Note: the PDK is modified. The flow below ran on ASAP7 with modified .lib files, in which the cells' delays, pin capacitances and power were randomly rescaled. The results are therefore not those of the original ASAP7. The other PDK files (.lef, .gds, wire RC) are unchanged.

==> src/rtl/tunnel_painter_pipe.sv <==
// Concentric-ring pixel painter: radius from a fixed centre via a pipelined restoring
// square root, then radius and latched animation phase mapped to a 3-bit colour.
module tunnel_painter_pipe #(
    parameter int X_BITS      = 6,
    parameter int Y_BITS      = 6,
    parameter int FRAME_BITS  = 7,
    parameter int CENTER_X    = 32,
    parameter int CENTER_Y    = 32,
    parameter int RING_BITS   = 5,
    parameter int SPEED_SHIFT = 2
) (
    input  logic                  clk,
    input  logic                  resetn,
    input  logic                  in_valid,
    input  logic                  frame_start,
    input  logic [FRAME_BITS-1:0] frame,
    input  logic [1:0]            mode,
    input  logic [X_BITS-1:0]     x,
    input  logic [Y_BITS-1:0]     y,
    output logic                  out_valid,
    output logic [2:0]            rgb
);

    localparam int D   = ((X_BITS > Y_BITS) ? X_BITS : Y_BITS) + 1;
    localparam int D1  = D + 1;
    localparam int R2W = 2 * D;
    localparam int N   = R2W / 2;
    localparam int SQW = 2 * D - 1;
    localparam int RW  = D + 3;
    localparam int RB  = RING_BITS;
    localparam int FEW = SPEED_SHIFT + RING_BITS + FRAME_BITS;

    localparam logic [D:0] CX = D1'(CENTER_X);
    localparam logic [D:0] CY = D1'(CENTER_Y);

    // Only the frame bits that feed the phase are kept; the rest never matter.
    logic [FEW-1:0] f_ext;
    logic [RB-1:0]  fph_in, fph_q, fph_use;
    logic [1:0]     mode_q, mode_use;
    logic           take;

    assign f_ext    = FEW'(frame);
    assign fph_in   = f_ext[SPEED_SHIFT +: RB];
    assign take     = in_valid & frame_start;
    assign fph_use  = take ? fph_in : fph_q;
    assign mode_use = take ? mode : mode_q;

    always_ff @(posedge clk or negedge resetn) begin
        if (!resetn) begin
            fph_q  <= '0;
            mode_q <= '0;
        end else if (take) begin
            fph_q  <= fph_in;
            mode_q <= mode;
        end
    end

    logic signed [D:0] dx_c, dy_c;
    logic [D-1:0]      ax, ay;
    logic [2*D-1:0]    sqx_c, sqy_c;

    assign dx_c  = $signed(CX) - $signed(D1'(x));
    assign dy_c  = $signed(CY) - $signed(D1'(y));
    assign ax    = dx_c[D] ? D'(-dx_c) : D'(dx_c);
    assign ay    = dy_c[D] ? D'(-dy_c) : D'(dy_c);
    assign sqx_c = {{D{1'b0}}, ax} * {{D{1'b0}}, ax};
    assign sqy_c = {{D{1'b0}}, ay} * {{D{1'b0}}, ay};

    logic           s1_val, s2_val;
    logic [SQW-1:0] s1_sqx, s1_sqy;
    logic [R2W-1:0] s2_r2;
    logic [RB-1:0]  s1_fph, s2_fph;
    logic [1:0]     s1_mode, s2_mode;

    always_ff @(posedge clk or negedge resetn) begin
        if (!resetn) begin
            s1_val  <= 1'b0;
            s1_sqx  <= '0;
            s1_sqy  <= '0;
            s1_fph  <= '0;
            s1_mode <= '0;
            s2_val  <= 1'b0;
            s2_r2   <= '0;
            s2_fph  <= '0;
            s2_mode <= '0;
        end else begin
            s1_val  <= in_valid;
            s1_sqx  <= sqx_c[SQW-1:0];
            s1_sqy  <= sqy_c[SQW-1:0];
            s1_fph  <= fph_use;
            s1_mode <= mode_use;
            s2_val  <= s1_val;
            s2_r2   <= {1'b0, s1_sqx} + {1'b0, s1_sqy};
            s2_fph  <= s1_fph;
            s2_mode <= s1_mode;
        end
    end

    logic           sq_val  [1:N];
    logic [D-1:0]   sq_root [1:N];
    logic [RB-1:0]  sq_fph  [1:N];
    logic [1:0]     sq_mode [1:N];
    logic [D:0]     sq_rem  [1:N-1];
    logic [R2W-1:0] sq_r2   [1:N-1];

    // One root bit per stage, most significant first; the remainder never exceeds D+1 bits.
    for (genvar i = 0; i < N; i++) begin : g_sq
        logic           val_in;
        logic [R2W-1:0] r2_in;
        logic [D:0]     rem_in;
        logic [D-1:0]   root_in;
        logic [RB-1:0]  fph_s;
        logic [1:0]     mode_s;
        logic [RW-1:0]  rem_sh, trial;
        logic           ge;

        if (i == 0) begin : g_first
            assign val_in  = s2_val;
            assign r2_in   = s2_r2;
            assign rem_in  = '0;
            assign root_in = '0;
            assign fph_s   = s2_fph;
            assign mode_s  = s2_mode;
        end else begin : g_mid
            assign val_in  = sq_val[i];
            assign r2_in   = sq_r2[i];
            assign rem_in  = sq_rem[i];
            assign root_in = sq_root[i];
            assign fph_s   = sq_fph[i];
            assign mode_s  = sq_mode[i];
        end

        assign rem_sh = {rem_in, r2_in[R2W-1-2*i -: 2]};
        assign trial  = {1'b0, root_in, 2'b01};
        assign ge     = (rem_sh >= trial);

        always_ff @(posedge clk or negedge resetn) begin
            if (!resetn) begin
                sq_val[i+1]  <= 1'b0;
                sq_root[i+1] <= '0;
                sq_fph[i+1]  <= '0;
                sq_mode[i+1] <= '0;
            end else begin
                sq_val[i+1]  <= val_in;
                sq_root[i+1] <= {root_in[D-2:0], ge};
                sq_fph[i+1]  <= fph_s;
                sq_mode[i+1] <= mode_s;
            end
        end

        if (i < N - 1) begin : g_carry
            always_ff @(posedge clk or negedge resetn) begin
                if (!resetn) begin
                    sq_rem[i+1] <= '0;
                    sq_r2[i+1]  <= '0;
                end else begin
                    sq_rem[i+1] <= D1'(ge ? rem_sh - trial : rem_sh);
                    sq_r2[i+1]  <= r2_in;
                end
            end
        end else begin : g_last
            logic unused_r2;
            assign unused_r2 = ^r2_in;
        end
    end

    logic [RB+D-1:0] r_ext;
    logic [RB-1:0]   rl, p;
    logic [2:0]      hue, col;

    always_comb begin
        r_ext = {{RB{1'b0}}, sq_root[N]};
        rl    = r_ext[RB-1:0];
        p     = (sq_mode[N] == 2'd1) ? rl + sq_fph[N] : rl - sq_fph[N];
        hue   = p[RB-1 -: 3];
        case (sq_mode[N])
            2'd0, 2'd1: col = {&p, 1'b0, &p[1:0]};
            2'd2:       col = (hue == 3'b000) ? 3'b001 : hue;
            default:    col = {3{p[RB-1]}};
        endcase
    end

    always_ff @(posedge clk or negedge resetn) begin
        if (!resetn) begin
            out_valid <= 1'b0;
            rgb       <= 3'b000;
        end else begin
            out_valid <= sq_val[N];
            rgb       <= sq_val[N] ? col : 3'b000;
        end
    end

    logic unused_bits;
    assign unused_bits = ^{f_ext, sqx_c[2*D-1], sqy_c[2*D-1], r_ext};

endmodule

==> config.mk <==
export PLATFORM = asap7
export DESIGN_NAME = tunnel_painter_pipe
export DESIGN_NICKNAME = d
export VERILOG_FILES = /design/src/rtl/tunnel_painter_pipe.sv
export SDC_FILE = /design/constraint.sdc
export NUM_CORES = 1
export LEC_CHECK = 0
export ABC_AREA = 0
export ABC_CLOCK_PERIOD_IN_PS = 1240
export BUFFER_PORTS_ARGS = -buffer_cell BUFx4_ASAP7_75t_R
export CORE_UTILIZATION = 45
export CORNER = TC
export DETAILED_ROUTE_END_ITERATION = 10
export GPL_ROUTABILITY_DRIVEN = 1
export PLACE_DENSITY = 0.71
export SLEW_MARGIN = 20
export SYNTH_ARGS = -nofsm -noshare
export SYNTH_HDL_FRONTEND = slang
export SYNTH_SLANG_ARGS = --single-unit
export TC_NLDM_LIB_FILES = /design/modified/asap7sc7p5t_AO_RVT_TT_nldm_211120.lib /design/modified/asap7sc7p5t_INVBUF_RVT_TT_nldm_220122.lib /design/modified/asap7sc7p5t_OA_RVT_TT_nldm_211120.lib /design/modified/asap7sc7p5t_SIMPLE_RVT_TT_nldm_211120.lib /design/modified/asap7sc7p5t_SEQ_RVT_TT_nldm_220123.lib
==> constraint.sdc <==
# times in ps, capacitances in fF
create_clock -name clk -period 1240 [get_ports clk]
set_input_delay 186 -clock clk [delete_from_list [all_inputs] [get_ports clk]]
set_output_delay 186 -clock clk [all_outputs]
set_load 0.5 [all_outputs]
==> asap7_excerpts/config.mk <==
# From asap7/config.mk (excerpt)
# A value set with ?= is a default, which the design's own settings replace.
export DONT_USE_CELLS          = *x1p*_ASAP7* *xp*_ASAP7*
export DONT_USE_CELLS          += SDF* ICG*
export IO_PLACER_H             ?= M4
export IO_PLACER_V             ?= M5
export PLACE_DENSITY ?= 0.60
export MIN_ROUTING_LAYER       ?= M2
export MIN_CLK_ROUTING_LAYER   ?= M4
export MAX_ROUTING_LAYER       ?= M7
==> asap7_excerpts/tech.lef <==
# From asap7/lef/asap7_tech_1x_201209.lef (excerpt)
LAYER M2
  TYPE ROUTING ;
  DIRECTION HORIZONTAL ;
  WIDTH 0.018 ;
  PITCH 0.045 0.036 ;
END M2
LAYER M3
  TYPE ROUTING ;
  DIRECTION VERTICAL ;
  PITCH 0.036 ;
  WIDTH 0.018 ;
END M3
LAYER M4
  TYPE ROUTING ;
  DIRECTION HORIZONTAL ;
  PITCH 0.048 ;
  WIDTH 0.024 ;
END M4
LAYER M5
  TYPE ROUTING ;
  DIRECTION VERTICAL ;
  PITCH 0.048 ;
  WIDTH 0.024 ;
END M5
LAYER M6
  TYPE ROUTING ;
  DIRECTION HORIZONTAL ;
  PITCH 0.064 ;
  WIDTH 0.032 ;
END M6
LAYER M7
  TYPE ROUTING ;
  DIRECTION VERTICAL ;
  PITCH 0.064 ;
  WIDTH 0.032 ;
  TYPE ROUTING ;
  DIRECTION VERTICAL ;
END M7
# From asap7/lef/asap7sc7p5t_28_R_1x_220121a.lef (excerpt)
SITE asap7sc7p5t
  CLASS CORE ;
  SIZE 0.054 BY 0.270 ;
END asap7sc7p5t
==> asap7_excerpts/setRC.tcl <==
# From asap7/setRC.tcl (excerpt)
# kohm/um and fF/um, for estimates until the routed wires are extracted.
set_layer_rc -layer M2 -resistance 4.62311E-02 -capacitance 1.84542E-01
set_layer_rc -layer M3 -resistance 3.63251E-02 -capacitance 1.53955E-01
set_layer_rc -layer M4 -resistance 2.03083E-02 -capacitance 1.89434E-01
set_layer_rc -layer M5 -resistance 1.93005E-02 -capacitance 1.71593E-01
set_layer_rc -layer M6 -resistance 1.18619E-02 -capacitance 1.76146E-01
set_layer_rc -layer M7 -resistance 1.25311E-02 -capacitance 1.47030E-01
set_wire_rc -signal -resistance 3.23151E-02 -capacitance 1.73323E-01
set_wire_rc -clock -resistance 5.13971E-02 -capacitance 1.44549E-01
==> asap7_excerpts/modified/cells.lib <==
/* modified .lib: these are not the original PDK's values */
/* An excerpt, not the whole library; the values are the modified ones that the flow read. Cells:
   for some kinds of gate, the type with the most total area after synthesis. Some cells of the
   worst setup path after layout are included. Delay tables are given for some arcs of that path,
   cut to the rows and columns near its slews and loads. Of an arc's conditions, only those that set
   its delay on the path are kept. Further tables are examples, with their first few index points
   only. All files have the units and conditions of the first. Other cells, attributes and tables
   are omitted. */
/* /design/modified/asap7sc7p5t_AO_RVT_TT_nldm_211120.lib (modified) */
library (asap7sc7p5t_AO_RVT_TT_nldm_211120) {
  delay_model : table_lookup;
  capacitive_load_unit (1,ff);
  leakage_power_unit : "1pW";
  time_unit : "1ps";
  voltage_unit : "1V";
  nom_voltage : 0.7;
  lu_table_template (delay_template_7x7_x1) {
    variable_1 : input_net_transition;
    variable_2 : total_output_net_capacitance;
  }
  cell (AO21x1_ASAP7_75t_R) {
    area : 0.08748;
    leakage_power () {
      value : 84.9331;
    }
    pin (Y) {
      direction : output;
      function : "(A1 * A2) + (B)";
      max_capacitance : 46.08;
      timing () {
        related_pin : "A1";
        timing_sense : positive_unate;
        timing_type : combinational;
        cell_rise (delay_template_7x7_x1) {
          index_1 ("5, 10");
          index_2 ("0.72, 1.44, 2.88");
          values ( \
            "30.4596, 36.438, 47.3015", \
            "32.4835, 38.4591, 49.3125" \
          );
        }
      }
    }
    pin (A1) {
      direction : input;
      capacitance : 0.561585;
    }
    pin (A2) {
      direction : input;
      capacitance : 0.57572;
    }
    pin (B) {
      direction : input;
      capacitance : 0.576444;
    }
  }
}
/* /design/modified/asap7sc7p5t_INVBUF_RVT_TT_nldm_220122.lib (modified) */
library (asap7sc7p5t_INVBUF_RVT_TT_nldm_211120) {
  lu_table_template (delay_template_7x7_x1) {
    variable_1 : input_net_transition;
    variable_2 : total_output_net_capacitance;
  }
  power_lut_template (power_template_7x7_x1) {
    variable_1 : input_transition_time;
    variable_2 : total_output_net_capacitance;
  }
  cell (BUFx2_ASAP7_75t_R) {
    area : 0.0729;
    leakage_power () {
      value : 159.618;
    }
    pin (Y) {
      direction : output;
      function : "A";
      max_capacitance : 92.16;
      timing () {
        related_pin : "A";
        timing_sense : positive_unate;
        timing_type : combinational;
        cell_rise (delay_template_7x7_x1) {
          index_1 ("5, 10");
          index_2 ("1.44, 2.88, 5.76");
          values ( \
            "28.9651, 34.636, 44.8551", \
            "32.0056, 37.5574, 47.9637" \
          );
        }
      }
    }
    pin (A) {
      direction : input;
      capacitance : 0.566336;
    }
  }
  cell (INVx1_ASAP7_75t_R) {
    area : 0.04374;
    leakage_power () {
      value : 42.4618;
    }
    pin (Y) {
      direction : output;
      function : "!A";
      max_capacitance : 46.08;
      timing () {
        related_pin : "A";
        timing_sense : negative_unate;
        timing_type : combinational;
        cell_fall (delay_template_7x7_x1) {
          index_1 ("20, 40, 80, 160");
          index_2 ("0.72, 1.44, 2.88");
          values ( \
            "10.6114, 14.043, 19.3218", \
            "13.9325, 18.7137, 25.8124", \
            "18.2254, 24.9038, 34.8564", \
            "23.6444, 32.8008, 46.5838" \
          );
        }
      }
      internal_power () {
        related_pin : "A";
        rise_power (power_template_7x7_x1) {
          index_1 ("5, 10");
          index_2 ("0.72, 1.44, 2.88");
          values ( \
            "0.145891, 0.149708, 0.152287", \
            "0.139484, 0.143086, 0.144188" \
          );
        }
      }
    }
    pin (A) {
      direction : input;
      capacitance : 0.650924;
    }
  }
}
/* /design/modified/asap7sc7p5t_OA_RVT_TT_nldm_211120.lib (modified) */
library (asap7sc7p5t_OA_RVT_TT_nldm_211120) {
  lu_table_template (delay_template_7x7_x1) {
    variable_1 : input_net_transition;
    variable_2 : total_output_net_capacitance;
  }
  cell (OA21x2_ASAP7_75t_R) {
    area : 0.10206;
    leakage_power () {
      value : 131.588;
    }
    pin (Y) {
      direction : output;
      function : "(A1 * B) + (A2 * B)";
      max_capacitance : 92.16;
      timing () {
        related_pin : "A1";
        timing_sense : positive_unate;
        timing_type : combinational;
        cell_rise (delay_template_7x7_x1) {
          index_1 ("5, 10");
          index_2 ("1.44, 2.88, 5.76");
          values ( \
            "20.1935, 23.7242, 29.8523", \
            "21.6495, 25.1778, 31.2983" \
          );
        }
      }
    }
    pin (A1) {
      direction : input;
      capacitance : 0.643433;
    }
    pin (A2) {
      direction : input;
      capacitance : 0.678474;
    }
    pin (B) {
      direction : input;
      capacitance : 0.664279;
    }
  }
}
/* /design/modified/asap7sc7p5t_SIMPLE_RVT_TT_nldm_211120.lib (modified) */
library (asap7sc7p5t_SIMPLE_RVT_TT_nldm_211120) {
  lu_table_template (delay_template_7x7_x1) {
    variable_1 : input_net_transition;
    variable_2 : total_output_net_capacitance;
  }
  power_lut_template (power_template_7x7_x1) {
    variable_1 : input_transition_time;
    variable_2 : total_output_net_capacitance;
  }
  cell (AND2x2_ASAP7_75t_R) {
    area : 0.08748;
    leakage_power () {
      value : 169.258;
    }
    pin (Y) {
      direction : output;
      function : "(A * B)";
      max_capacitance : 92.16;
      timing () {
        related_pin : "A";
        timing_sense : positive_unate;
        timing_type : combinational;
        cell_fall (delay_template_7x7_x1) {
          index_1 ("20, 40, 80");
          index_2 ("1.44, 2.88");
          values ( \
            "31.7745, 35.6644", \
            "40.0753, 44.0771", \
            "52.512, 56.8091" \
          );
        }
      }
    }
    pin (A) {
      direction : input;
      capacitance : 0.405994;
    }
    pin (B) {
      direction : input;
      capacitance : 0.44211;
    }
  }
  cell (FAx1_ASAP7_75t_R) {
    area : 0.20412;
    leakage_power () {
      value : 260.992;
    }
    pin (CON) {
      direction : output;
      function : "(!A * !B) + (!A * !CI) + (!B * !CI)";
      max_capacitance : 46.08;
      timing () {
        related_pin : "CI";
        timing_sense : negative_unate;
        timing_type : combinational;
        when : "(!A * B)";
        cell_rise (delay_template_7x7_x1) {
          index_1 ("10, 20, 40, 80");
          index_2 ("0.72, 1.44, 2.88, 5.76");
          values ( \
            "37.3345, 48.1323, 69.3931, 111.867", \
            "42.948, 53.908, 75.1397, 117.539", \
            "54.8378, 66.1861, 87.4278, 129.559", \
            "71.5001, 86.7878, 112.016, 154.529" \
          );
        }
      }
    }
    pin (SN) {
      direction : output;
      function : "(A * B * !CI) + (A * !B * CI) + (!A * B * CI) + (!A * !B * !CI)";
      max_capacitance : 46.08;
    }
    pin (A) {
      direction : input;
      capacitance : 1.6808;
    }
    pin (B) {
      direction : input;
      capacitance : 1.83697;
    }
    pin (CI) {
      direction : input;
      capacitance : 1.3749;
    }
  }
  cell (MAJx2_ASAP7_75t_R) {
    area : 0.13122;
    pin (Y) {
      direction : output;
      function : "(A * B) + (A * C) + (B * C)";
      max_capacitance : 92.16;
      timing () {
        related_pin : "A";
        timing_sense : positive_unate;
        timing_type : combinational;
        when : "(B * !C)";
        cell_fall (delay_template_7x7_x1) {
          index_1 ("20, 40");
          index_2 ("1.44, 2.88");
          values ( \
            "56.6567, 63.2579", \
            "68.2042, 74.799" \
          );
        }
      }
    }
    pin (A) {
      direction : input;
      capacitance : 0.549809;
    }
    pin (B) {
      direction : input;
      capacitance : 1.03749;
    }
    pin (C) {
      direction : input;
      capacitance : 0.882289;
    }
  }
  cell (NAND2x1_ASAP7_75t_R) {
    area : 0.08748;
    leakage_power () {
      value : 83.0243;
    }
    pin (Y) {
      direction : output;
      function : "(!A) + (!B)";
      max_capacitance : 46.08;
      timing () {
        related_pin : "A";
        timing_sense : negative_unate;
        timing_type : combinational;
        cell_rise (delay_template_7x7_x1) {
          index_1 ("10, 20, 40");
          index_2 ("11.52, 23.04");
          values ( \
            "82.2708, 149.924", \
            "87.7369, 155.338", \
            "98.7819, 166.798" \
          );
        }
      }
    }
    pin (A) {
      direction : input;
      capacitance : 1.0991;
    }
    pin (B) {
      direction : input;
      capacitance : 1.09927;
    }
  }
  cell (NOR2x1_ASAP7_75t_R) {
    area : 0.08748;
    leakage_power () {
      value : 119.812;
    }
    pin (Y) {
      direction : output;
      function : "(!A * !B)";
      max_capacitance : 46.08;
      timing () {
        related_pin : "A";
        timing_sense : negative_unate;
        timing_type : combinational;
        cell_rise (delay_template_7x7_x1) {
          index_1 ("5, 10");
          index_2 ("0.72, 1.44, 2.88");
          values ( \
            "11.5852, 15.0874, 21.9867", \
            "13.4621, 16.9919, 23.9271" \
          );
        }
      }
    }
    pin (A) {
      direction : input;
      capacitance : 0.89121;
    }
    pin (B) {
      direction : input;
      capacitance : 0.90529;
    }
  }
  cell (OR2x2_ASAP7_75t_R) {
    area : 0.08748;
    leakage_power () {
      value : 175.718;
    }
    pin (Y) {
      direction : output;
      function : "(A) + (B)";
      max_capacitance : 92.16;
      timing () {
        related_pin : "A";
        timing_sense : positive_unate;
        timing_type : combinational;
        cell_rise (delay_template_7x7_x1) {
          index_1 ("5, 10, 20");
          index_2 ("1.44, 2.88");
          values ( \
            "19.9984, 23.645", \
            "21.9053, 25.569", \
            "25.545, 29.1615" \
          );
        }
      }
    }
    pin (A) {
      direction : input;
      capacitance : 0.567523;
    }
    pin (B) {
      direction : input;
      capacitance : 0.583256;
    }
  }
  cell (TIEHIx1_ASAP7_75t_R) {
    area : 0.04374;
    leakage_power () {
      value : 0.719003;
    }
    pin (H) {
      direction : output;
      function : "1";
    }
  }
  cell (XNOR2x2_ASAP7_75t_R) {
    area : 0.16038;
    leakage_power () {
      value : 281.479;
    }
    pin (Y) {
      direction : output;
      function : "(A * B) + (!A * !B)";
      max_capacitance : 92.16;
      timing () {
        related_pin : "B";
        timing_sense : positive_unate;
        timing_type : combinational;
        when : "A";
        cell_rise (delay_template_7x7_x1) {
          index_1 ("10, 20");
          index_2 ("1.44, 2.88");
          values ( \
            "28.6298, 33.155", \
            "32.5993, 37.0998" \
          );
        }
      }
      internal_power () {
        related_pin : "B";
        when : "!A";
        rise_power (power_template_7x7_x1) {
          index_1 ("5, 10");
          index_2 ("1.44, 2.88, 5.76");
          values ( \
            "0.475, 0.482603, 0.490074", \
            "0.47116, 0.478448, 0.485645" \
          );
        }
      }
    }
    pin (A) {
      direction : input;
      capacitance : 1.10883;
    }
    pin (B) {
      direction : input;
      capacitance : 1.072;
    }
  }
}
/* /design/modified/asap7sc7p5t_SEQ_RVT_TT_nldm_220123.lib (modified) */
library (asap7sc7p5t_SEQ_RVT_TT_nldm_220123) {
  lu_table_template (delay_template_7x7) {
    variable_1 : input_net_transition;
    variable_2 : total_output_net_capacitance;
  }
  power_lut_template (passive_power_template_7x1) {
    variable_1 : input_transition_time;
  }
  cell (DFFASRHQNx1_ASAP7_75t_R) {
    area : 0.37908;
    leakage_power () {
      value : 418.405;
    }
    pin (QN) {
      direction : output;
      function : "IQN";
      max_capacitance : 46.08;
      timing () {
        related_pin : "CLK";
        timing_sense : non_unate;
        timing_type : rising_edge;
        cell_fall (delay_template_7x7) {
          index_1 ("10, 20, 40");
          index_2 ("1.44, 2.88");
          values ( \
            "84.3996, 97.213", \
            "89.1358, 101.952", \
            "97.1235, 109.943" \
          );
        }
      }
    }
    pin (CLK) {
      direction : input;
      capacitance : 0.532334;
      internal_power () {
        when : "(!D * !RESETN * !SETN * !QN)";
        rise_power (passive_power_template_7x1) {
          index_1 ("5, 10");
          values ( \
            "0.341778, 0.338058" \
          );
        }
      }
    }
    pin (D) {
      direction : input;
      capacitance : 0.645931;
    }
    pin (RESETN) {
      direction : input;
      capacitance : 0.850758;
    }
    pin (SETN) {
      direction : input;
      capacitance : 1.24137;
    }
    ff (IQN,IQNN) {
      clear : "!SETN";
      clocked_on : "CLK";
      next_state : "!D";
      preset : "!RESETN";
    }
  }
}
(results with the modified .lib)
## Yosys cells after proc, flatten, opt, wreduce, memory -nomap -nowiden

Index checks and enable logic that the tools add are counted.

- Bitwise gates (word level): 1
- Shift operators: 0
- $add $sub $neg: 13
- Order comparisons: 7
- Reductions and logical operators: 5
- Eq/ne operators: 2
- Divide/modulo/power cells: 0
- Multipliers: 2
- Multiplexer cells: 14

Operator list:

| cell | count |
|---|---|
| $mux 8 | 6 |
| $mul 7x7->13 | 2 |
| $add 13x13->14 | 1 |
| $mux 7 | 2 |
| $neg 7->7 | 2 |
| $sub 6x6->7 const A | 2 |
| $ge 10x3->1 | 1 |
| $ge 10x4->1 | 1 |
| $ge 10x5->1 | 1 |
| $ge 10x6->1 | 1 |
| $ge 10x7->1 | 1 |
| $ge 10x8->1 | 1 |
| $mux 5 | 2 |
| $sub 8x3->8 | 1 |
| $sub 8x4->8 | 1 |
| $sub 8x5->8 | 1 |
| $sub 8x6->8 | 1 |
| $sub 8x7->8 | 1 |
| $mux 3 | 2 |
| $pmux 3 s2 | 1 |
| $add 5x5->5 | 1 |
| $reduce_and 5->1 | 1 |
| $sub 5x5->5 | 1 |
| $logic_not 3->1 | 1 |
| 9 further kinds | 9 |

- Input bits: 25
- Output and inout port bits: 4
- Bits in read-only memories: 0
- Latch bits: 0
- Memories: 0
- Word-level logic and storage cells: 95
- Bits in writable memories: 0
- Register bits after elaboration: 232

## Longest topological paths before layout

- Depth in word-level cells: 6
- Gate-level depth with buffers: 15
- Depth with buffers taken out: 14

## Least setup slack after synthesis

OpenSTA, ideal clock, no wires.

- Path kind: register -> register
- From: reg s1_sqy[2]
- To: reg s2_r2[10], in the netlist g_sq[0].r2_in[10]
- Arrival: 642.8 ps
- Path slack: 557.6 ps
- Stages on the path, launching flop included: 13
- Path buffers: 0
- Clock period less this slack: 682.4 ps
- Data required time: 1200.3 ps
- Cells stage by stage: DFFASRHQNx1 > OR2x6 > MAJx2 > MAJx2 > MAJx2 > MAJx2 > MAJx2 > MAJx2 > INVx2 > FAx1 > INVx1 > FAx1 > INVx1

- Word-level cells in the longest chain between the ends: 1

RTL lines:

| element | RTL line | source |
|---|---|---|
| start, declared | 70 | `logic [SQW-1:0] s1_sqx, s1_sqy;` |
| start signal, assigned | 89 | `s1_sqy <= sqy_c[SQW-1:0];` |
| $add 13x13->14 | 93 | `s2_r2 <= {1'b0, s1_sqx} + {1'b0, s1_sqy};` |
| end signal, assigned | 93 |  |
| end, declared | 71 | `logic [R2W-1:0] s2_r2;` |

No other way between the ends.
A chain may end at the register's enable or synchronous reset.

## Final worst setup path

- From: reg sq_r2, in the netlist g_sq[5].r2_in[2]
- To: reg sq_rem, in the netlist g_sq[6].rem_in[1]

- Word-level cells in the longest chain between the ends: 2
- Elaborated cells on any way between the ends: 3
- Classes of those cells: add/sub: 1; order compare: 1; mux: 1

RTL lines:

| element | RTL line | source |
|---|---|---|
| start, declared | 104 | `logic [R2W-1:0] sq_r2 [1:N-1];` |
| start signal, assigned by index | 158 | `sq_r2[i+1] <= r2_in;` |
| $sub 8x7->8 / $ge 10x7->1 (equally long branches) | 157, 135 |  |
| $mux 8 * | 157 | `sq_rem[i+1] <= D1'(ge ? rem_sh - trial : rem_sh);` |
| end signal, assigned by index | 157 |  |
| end, declared | 103 | `logic [D:0] sq_rem [1:N-1];` |

Every way passes the cells marked *; elsewhere a longest branch is shown, timed or not.

## The excerpt's cells in the synthesized netlist

Instances and area:

| cell type | count | area (um^2) |
|---|---|---|
| DFFASRHQNx1 | 216 | 81.881 |
| INVx1 | 188 | 8.223 |
| XNOR2x2 | 40 | 6.415 |
| FAx1 | 22 | 4.491 |
| AO21x1 | 33 | 2.887 |
| AND2x2 | 32 | 2.799 |
| MAJx2 | 18 | 2.362 |
| NOR2x1 | 25 | 2.187 |
| NAND2x1 | 20 | 1.750 |
| OA21x2 | 17 | 1.735 |
| BUFx2 | 14 | 1.021 |
| OR2x2 | 9 | 0.787 |
| TIEHIx1 | 1 | 0.044 |
| types not in the excerpt (20) | 93 | 10.556 |
| all cells | 728 | 127.138 |

## Slew, load and delay along the final worst setup path

Extracted parasitics: loads include the wires, and delays are computed at the effective capacitance, not at the whole load.

- Path kind: register -> register
- Clock arrival at the launching flip-flop: 176.4 ps

Arc by arc:

| cell type | timing arc | edges | input wire delay (ps) | input transition (ps) | load (fF) | cell delay (ps) |
|---|---|---|---|---|---|---|
| DFFASRHQNx1 | CLK -> QN | rise -> fall | 0.0 | 28.1 | 2.14 | 98.5 |
| AND2x2 | A -> Y | fall -> fall | 0.1 | 47.1 | 1.63 | 42.7 |
| FAx1 | CI -> CON | fall -> rise | 0.2 | 14.6 | 0.70 | 39.6 |
| INVx1 | A -> Y | rise -> fall | 0.0 | 74.1 | 1.47 | 24.1 |
| FAx1 | CI -> CON | fall -> rise | 0.1 | 27.5 | 0.69 | 46.9 |
| INVx1 | A -> Y | rise -> fall | 0.0 | 73.4 | 1.45 | 23.9 |
| FAx1 | CI -> CON | fall -> rise | 0.1 | 27.2 | 0.67 | 46.5 |
| INVx1 | A -> Y | rise -> fall | 0.0 | 73.2 | 1.51 | 24.3 |
| FAx1 | CI -> CON | fall -> rise | 0.1 | 27.8 | 2.19 | 69.6 |
| INVx1 | A -> Y | rise -> fall | 0.1 | 113.2 | 0.65 | 19.7 |
| MAJx2 | A -> Y | fall -> fall | 0.1 | 24.4 | 1.22 | 58.2 |
| NAND2x1 | A -> Y | fall -> rise | 0.1 | 22.0 | 11.98 | 90.2 |
| AND2x2 | B -> Y | rise -> rise | 3.3 | 173.8 | 1.14 | 56.1 |
| XNOR2x2 | B -> Y | rise -> rise | 0.1 | 19.0 | 0.70 | 29.9 |

- Arrival: 851.2 ps
- Data required time: 1392.7 ps
- Path slack: 541.6 ps

(results with the modified .lib)
==> flow_metrics.tcl <==
set metrics [dict create \
    routed_via_density 5.33 \
    path_class "flip-flop to flip-flop" \
    critPathArrivalTime_ps 851 \
    drtIter0Drc 214 \
    num_antenna_cells 0 \
    fmax_mhz 1430 \
    fin_crit_ps 698 \
    wl_m3_um 737 \
    placed_cell_area_um2 142 \
    fp.dieW_um 18.8 \
    synth.avg_cell_area_um2 0.175 \
    hold_buffers 0 \
    num_rows 61 \
    antenna_left 0 \
    setup_viol 0 \
    slew_headroom 0.257 \
    grt_pass1_vias 5825 \
    finalNonFillerCells 1127 \
    place.gp.congestion 0.500 \
    synth_top_cell_by_area "DFFASRHQNx1" \
    ys_seq_elements 216 \
    cp.required_ps 1393 \
    netlist-cell-type-count 33 \
    run_status "finished, final reports clean" \
    dpl.cell_count 1082 \
    ys_top_cells_by_area "DFFASRHQNx1, INVx1, XNOR2x2, FAx1, AO21x1" \
    hold_viol_final 0 \
    portBuffers 26 \
    crit_path_start_kind "flip-flop" \
    fin_util 0.538 \
    die_area_um2 354 \
    vias 6006 \
    async_reset_ff_frac 1.00 \
    syn2layout_area_growth_pct 16.8 \
    cts_resized 0 \
    peakVddDrop_v 0.00135 \
    final_area_um2 148 \
    yosysTopAreaCellShare 0.644 \
    cp-end-kind "flip-flop" \
    cts_max_level 1 \
    cts_setup_buffers 0 \
    grt_pass1_wl_mm 2.37 \
    worstMarginPinSlew_ps 238 \
    clock_sinks 216 \
    cts_made_buffers 25 \
    routedWlPerCell_um 1.13 \
    final_cell_mix "DFFASRHQNx1, TIEHIx1, INVx1" \
    hp-class "input port to asynchronous set/reset pin" \
    fp.dieH_um 18.8 \
    cts_tree "built" \
    gr-total-overflow 0 \
    clockBufferDepth 3 \
    grt_max_degree 116 \
    drt-pass1-iter-count 4 \
    clk_pin_slew_ps 29 \
    grt_use_total 0.0484 \
    nNetsFinal 1034 \
    drive_above_1_share 0.211 \
    post-route-period-util 0.563 \
    syn_area_um2 127 \
    drc_errors 0 \
    rsz0062_at_grt "no" \
    ios 29 \
    syn_inst 728 \
    slew_violations 0 \
    wl_m4_um 79 \
    maxCapViolCount 0 \
    yosysWarnings 1 \
    p_per_area_nw_per_um2 4740 \
    dp_hpwl_um 927 \
    core_um2 276 \
    clock_latency_ps 182 \
    seq_area_frac_synth 0.644 \
    clockRootBuffer "BUFx4" \
    path_max_fanout 14 \
    finalClockSkew_ps 17.1 \
    fill_cells 1315 \
    ys.flop_type "DFFASRHQNx1" \
    p_leak_nw 102 \
    rrSetupSlack_ps 542 \
    routed_wl_mm 1.27 \
    initial_utilization 0.461 \
    timing.setup.tns_ps 0 \
    m2_length_um 415 \
]
-- path summary, 6_finish.rpt --
check	startpoint	endpoint	cells past startpoint
worst max-delay path	g_sq[5].r2_in[2]	g_sq[6].rem_in[1]	13
worst min-delay path	resetn	rgb[0]	1
worst max register to register	g_sq[5].r2_in[2]	g_sq[6].rem_in[1]	13
worst min register to register	g_sq[3].fph_s[1]	g_sq[4].fph_s[1]	1
max in group asynchronous	resetn	s1_sqx[0]	2
min in group clk	in_valid	s1_val	1
-- registers in the layout, indices dropped and copies added (netlist names), 3 cells and up --
register,count
g_sq.r2_in,56
g_sq.rem_in,38
g_sq.fph_s,35
g_sq.root_in,21
g_sq.mode_s,14
s1_sqx,10
s1_sqy,10
g_sq.val_in,7
r_ext,5
s1_fph,5
sq_fph,5
rgb,3
-- cell type report --
type                    instances  area [um^2]  area share
multi-input cells             307         35.9       0.242
well taps                     122         3.56      0.0240
tie cells                     220         9.62      0.0648
repair buffers                 28         3.02      0.0203
flip-flops and latches        216         81.9       0.552
clock buffers                  41         5.67      0.0382
inverters                     189         8.28      0.0558
clock inverters                 4        0.539     0.00363
-- power breakdown --
group | switching (mW) | internal, mW | leakage, nW
combinational | 0.0874 | 0.103 | 37.8
clock | 0.0752 | 0.0996 | 8.79
sequential | 0.0267 | 0.312 | 55.0
-- synthesized netlist by cell type, drive strengths merged (2+ instances only) --
cell type and number:
DFFASRHQN 216, OAI21 8, INV 189, AO221 3
MAJ 18, OR2 10, AND4 5, FA 22
AO21 33, XOR2 10, OA21 17, AO22 5
AND3 27, OA211 9, AO32 3, NAND2 20
NAND3 2, BUF 14, NOR2 25, OR4 3
OR3 8, AND2 32, XNOR2 40, AOI21 2
-- through the flow --
step                worst slack [ps]  power (mW)  hold WS, ps
finish                           542       0.704         17.9
CTS                              536       0.708         18.6
detailed placement               531       0.538         65.5
floorplan                        558       0.517         65.2
global placement                 537       0.534         65.2
global route                     508       0.728         6.04
-- per-layer routing --
metal	global-route usage	vias up	share of wire
M7	0	-	0
M6	0	0	0
M5	0.0125	0	0.031
M4	0.0155	38	0.062
M3	0.113	135	0.58
M2	0.0943	3396	0.33
M1	-	2437	-
-- cells by family after synthesis --
logic type | count (synthesis) | synth area share
adder cells (fa/ha/maj) | 40 | 0.0539
buffers and inverters | 203 | 0.0732
AND/OR/NAND/NOR | 134 | 0.0958
XOR/XNOR | 50 | 0.0631
flip-flops | 216 | 0.644
other | 2 | 0.000688
AO/OA/AOI/OAI | 83 | 0.0694
-- worst max-delay path, stage by stage (launching register included) --
cell	delay, ps
DFFASRHQNx1	98
AND2x2	43
FAx1	40
INVx1	24
FAx1	47
INVx1	24
FAx1	47
INVx1	24
FAx1	70
INVx1	20
MAJx2	58
NAND2x1	90
AND2x2	56
XNOR2x2	30
Power figures use the tool's default switching activity.
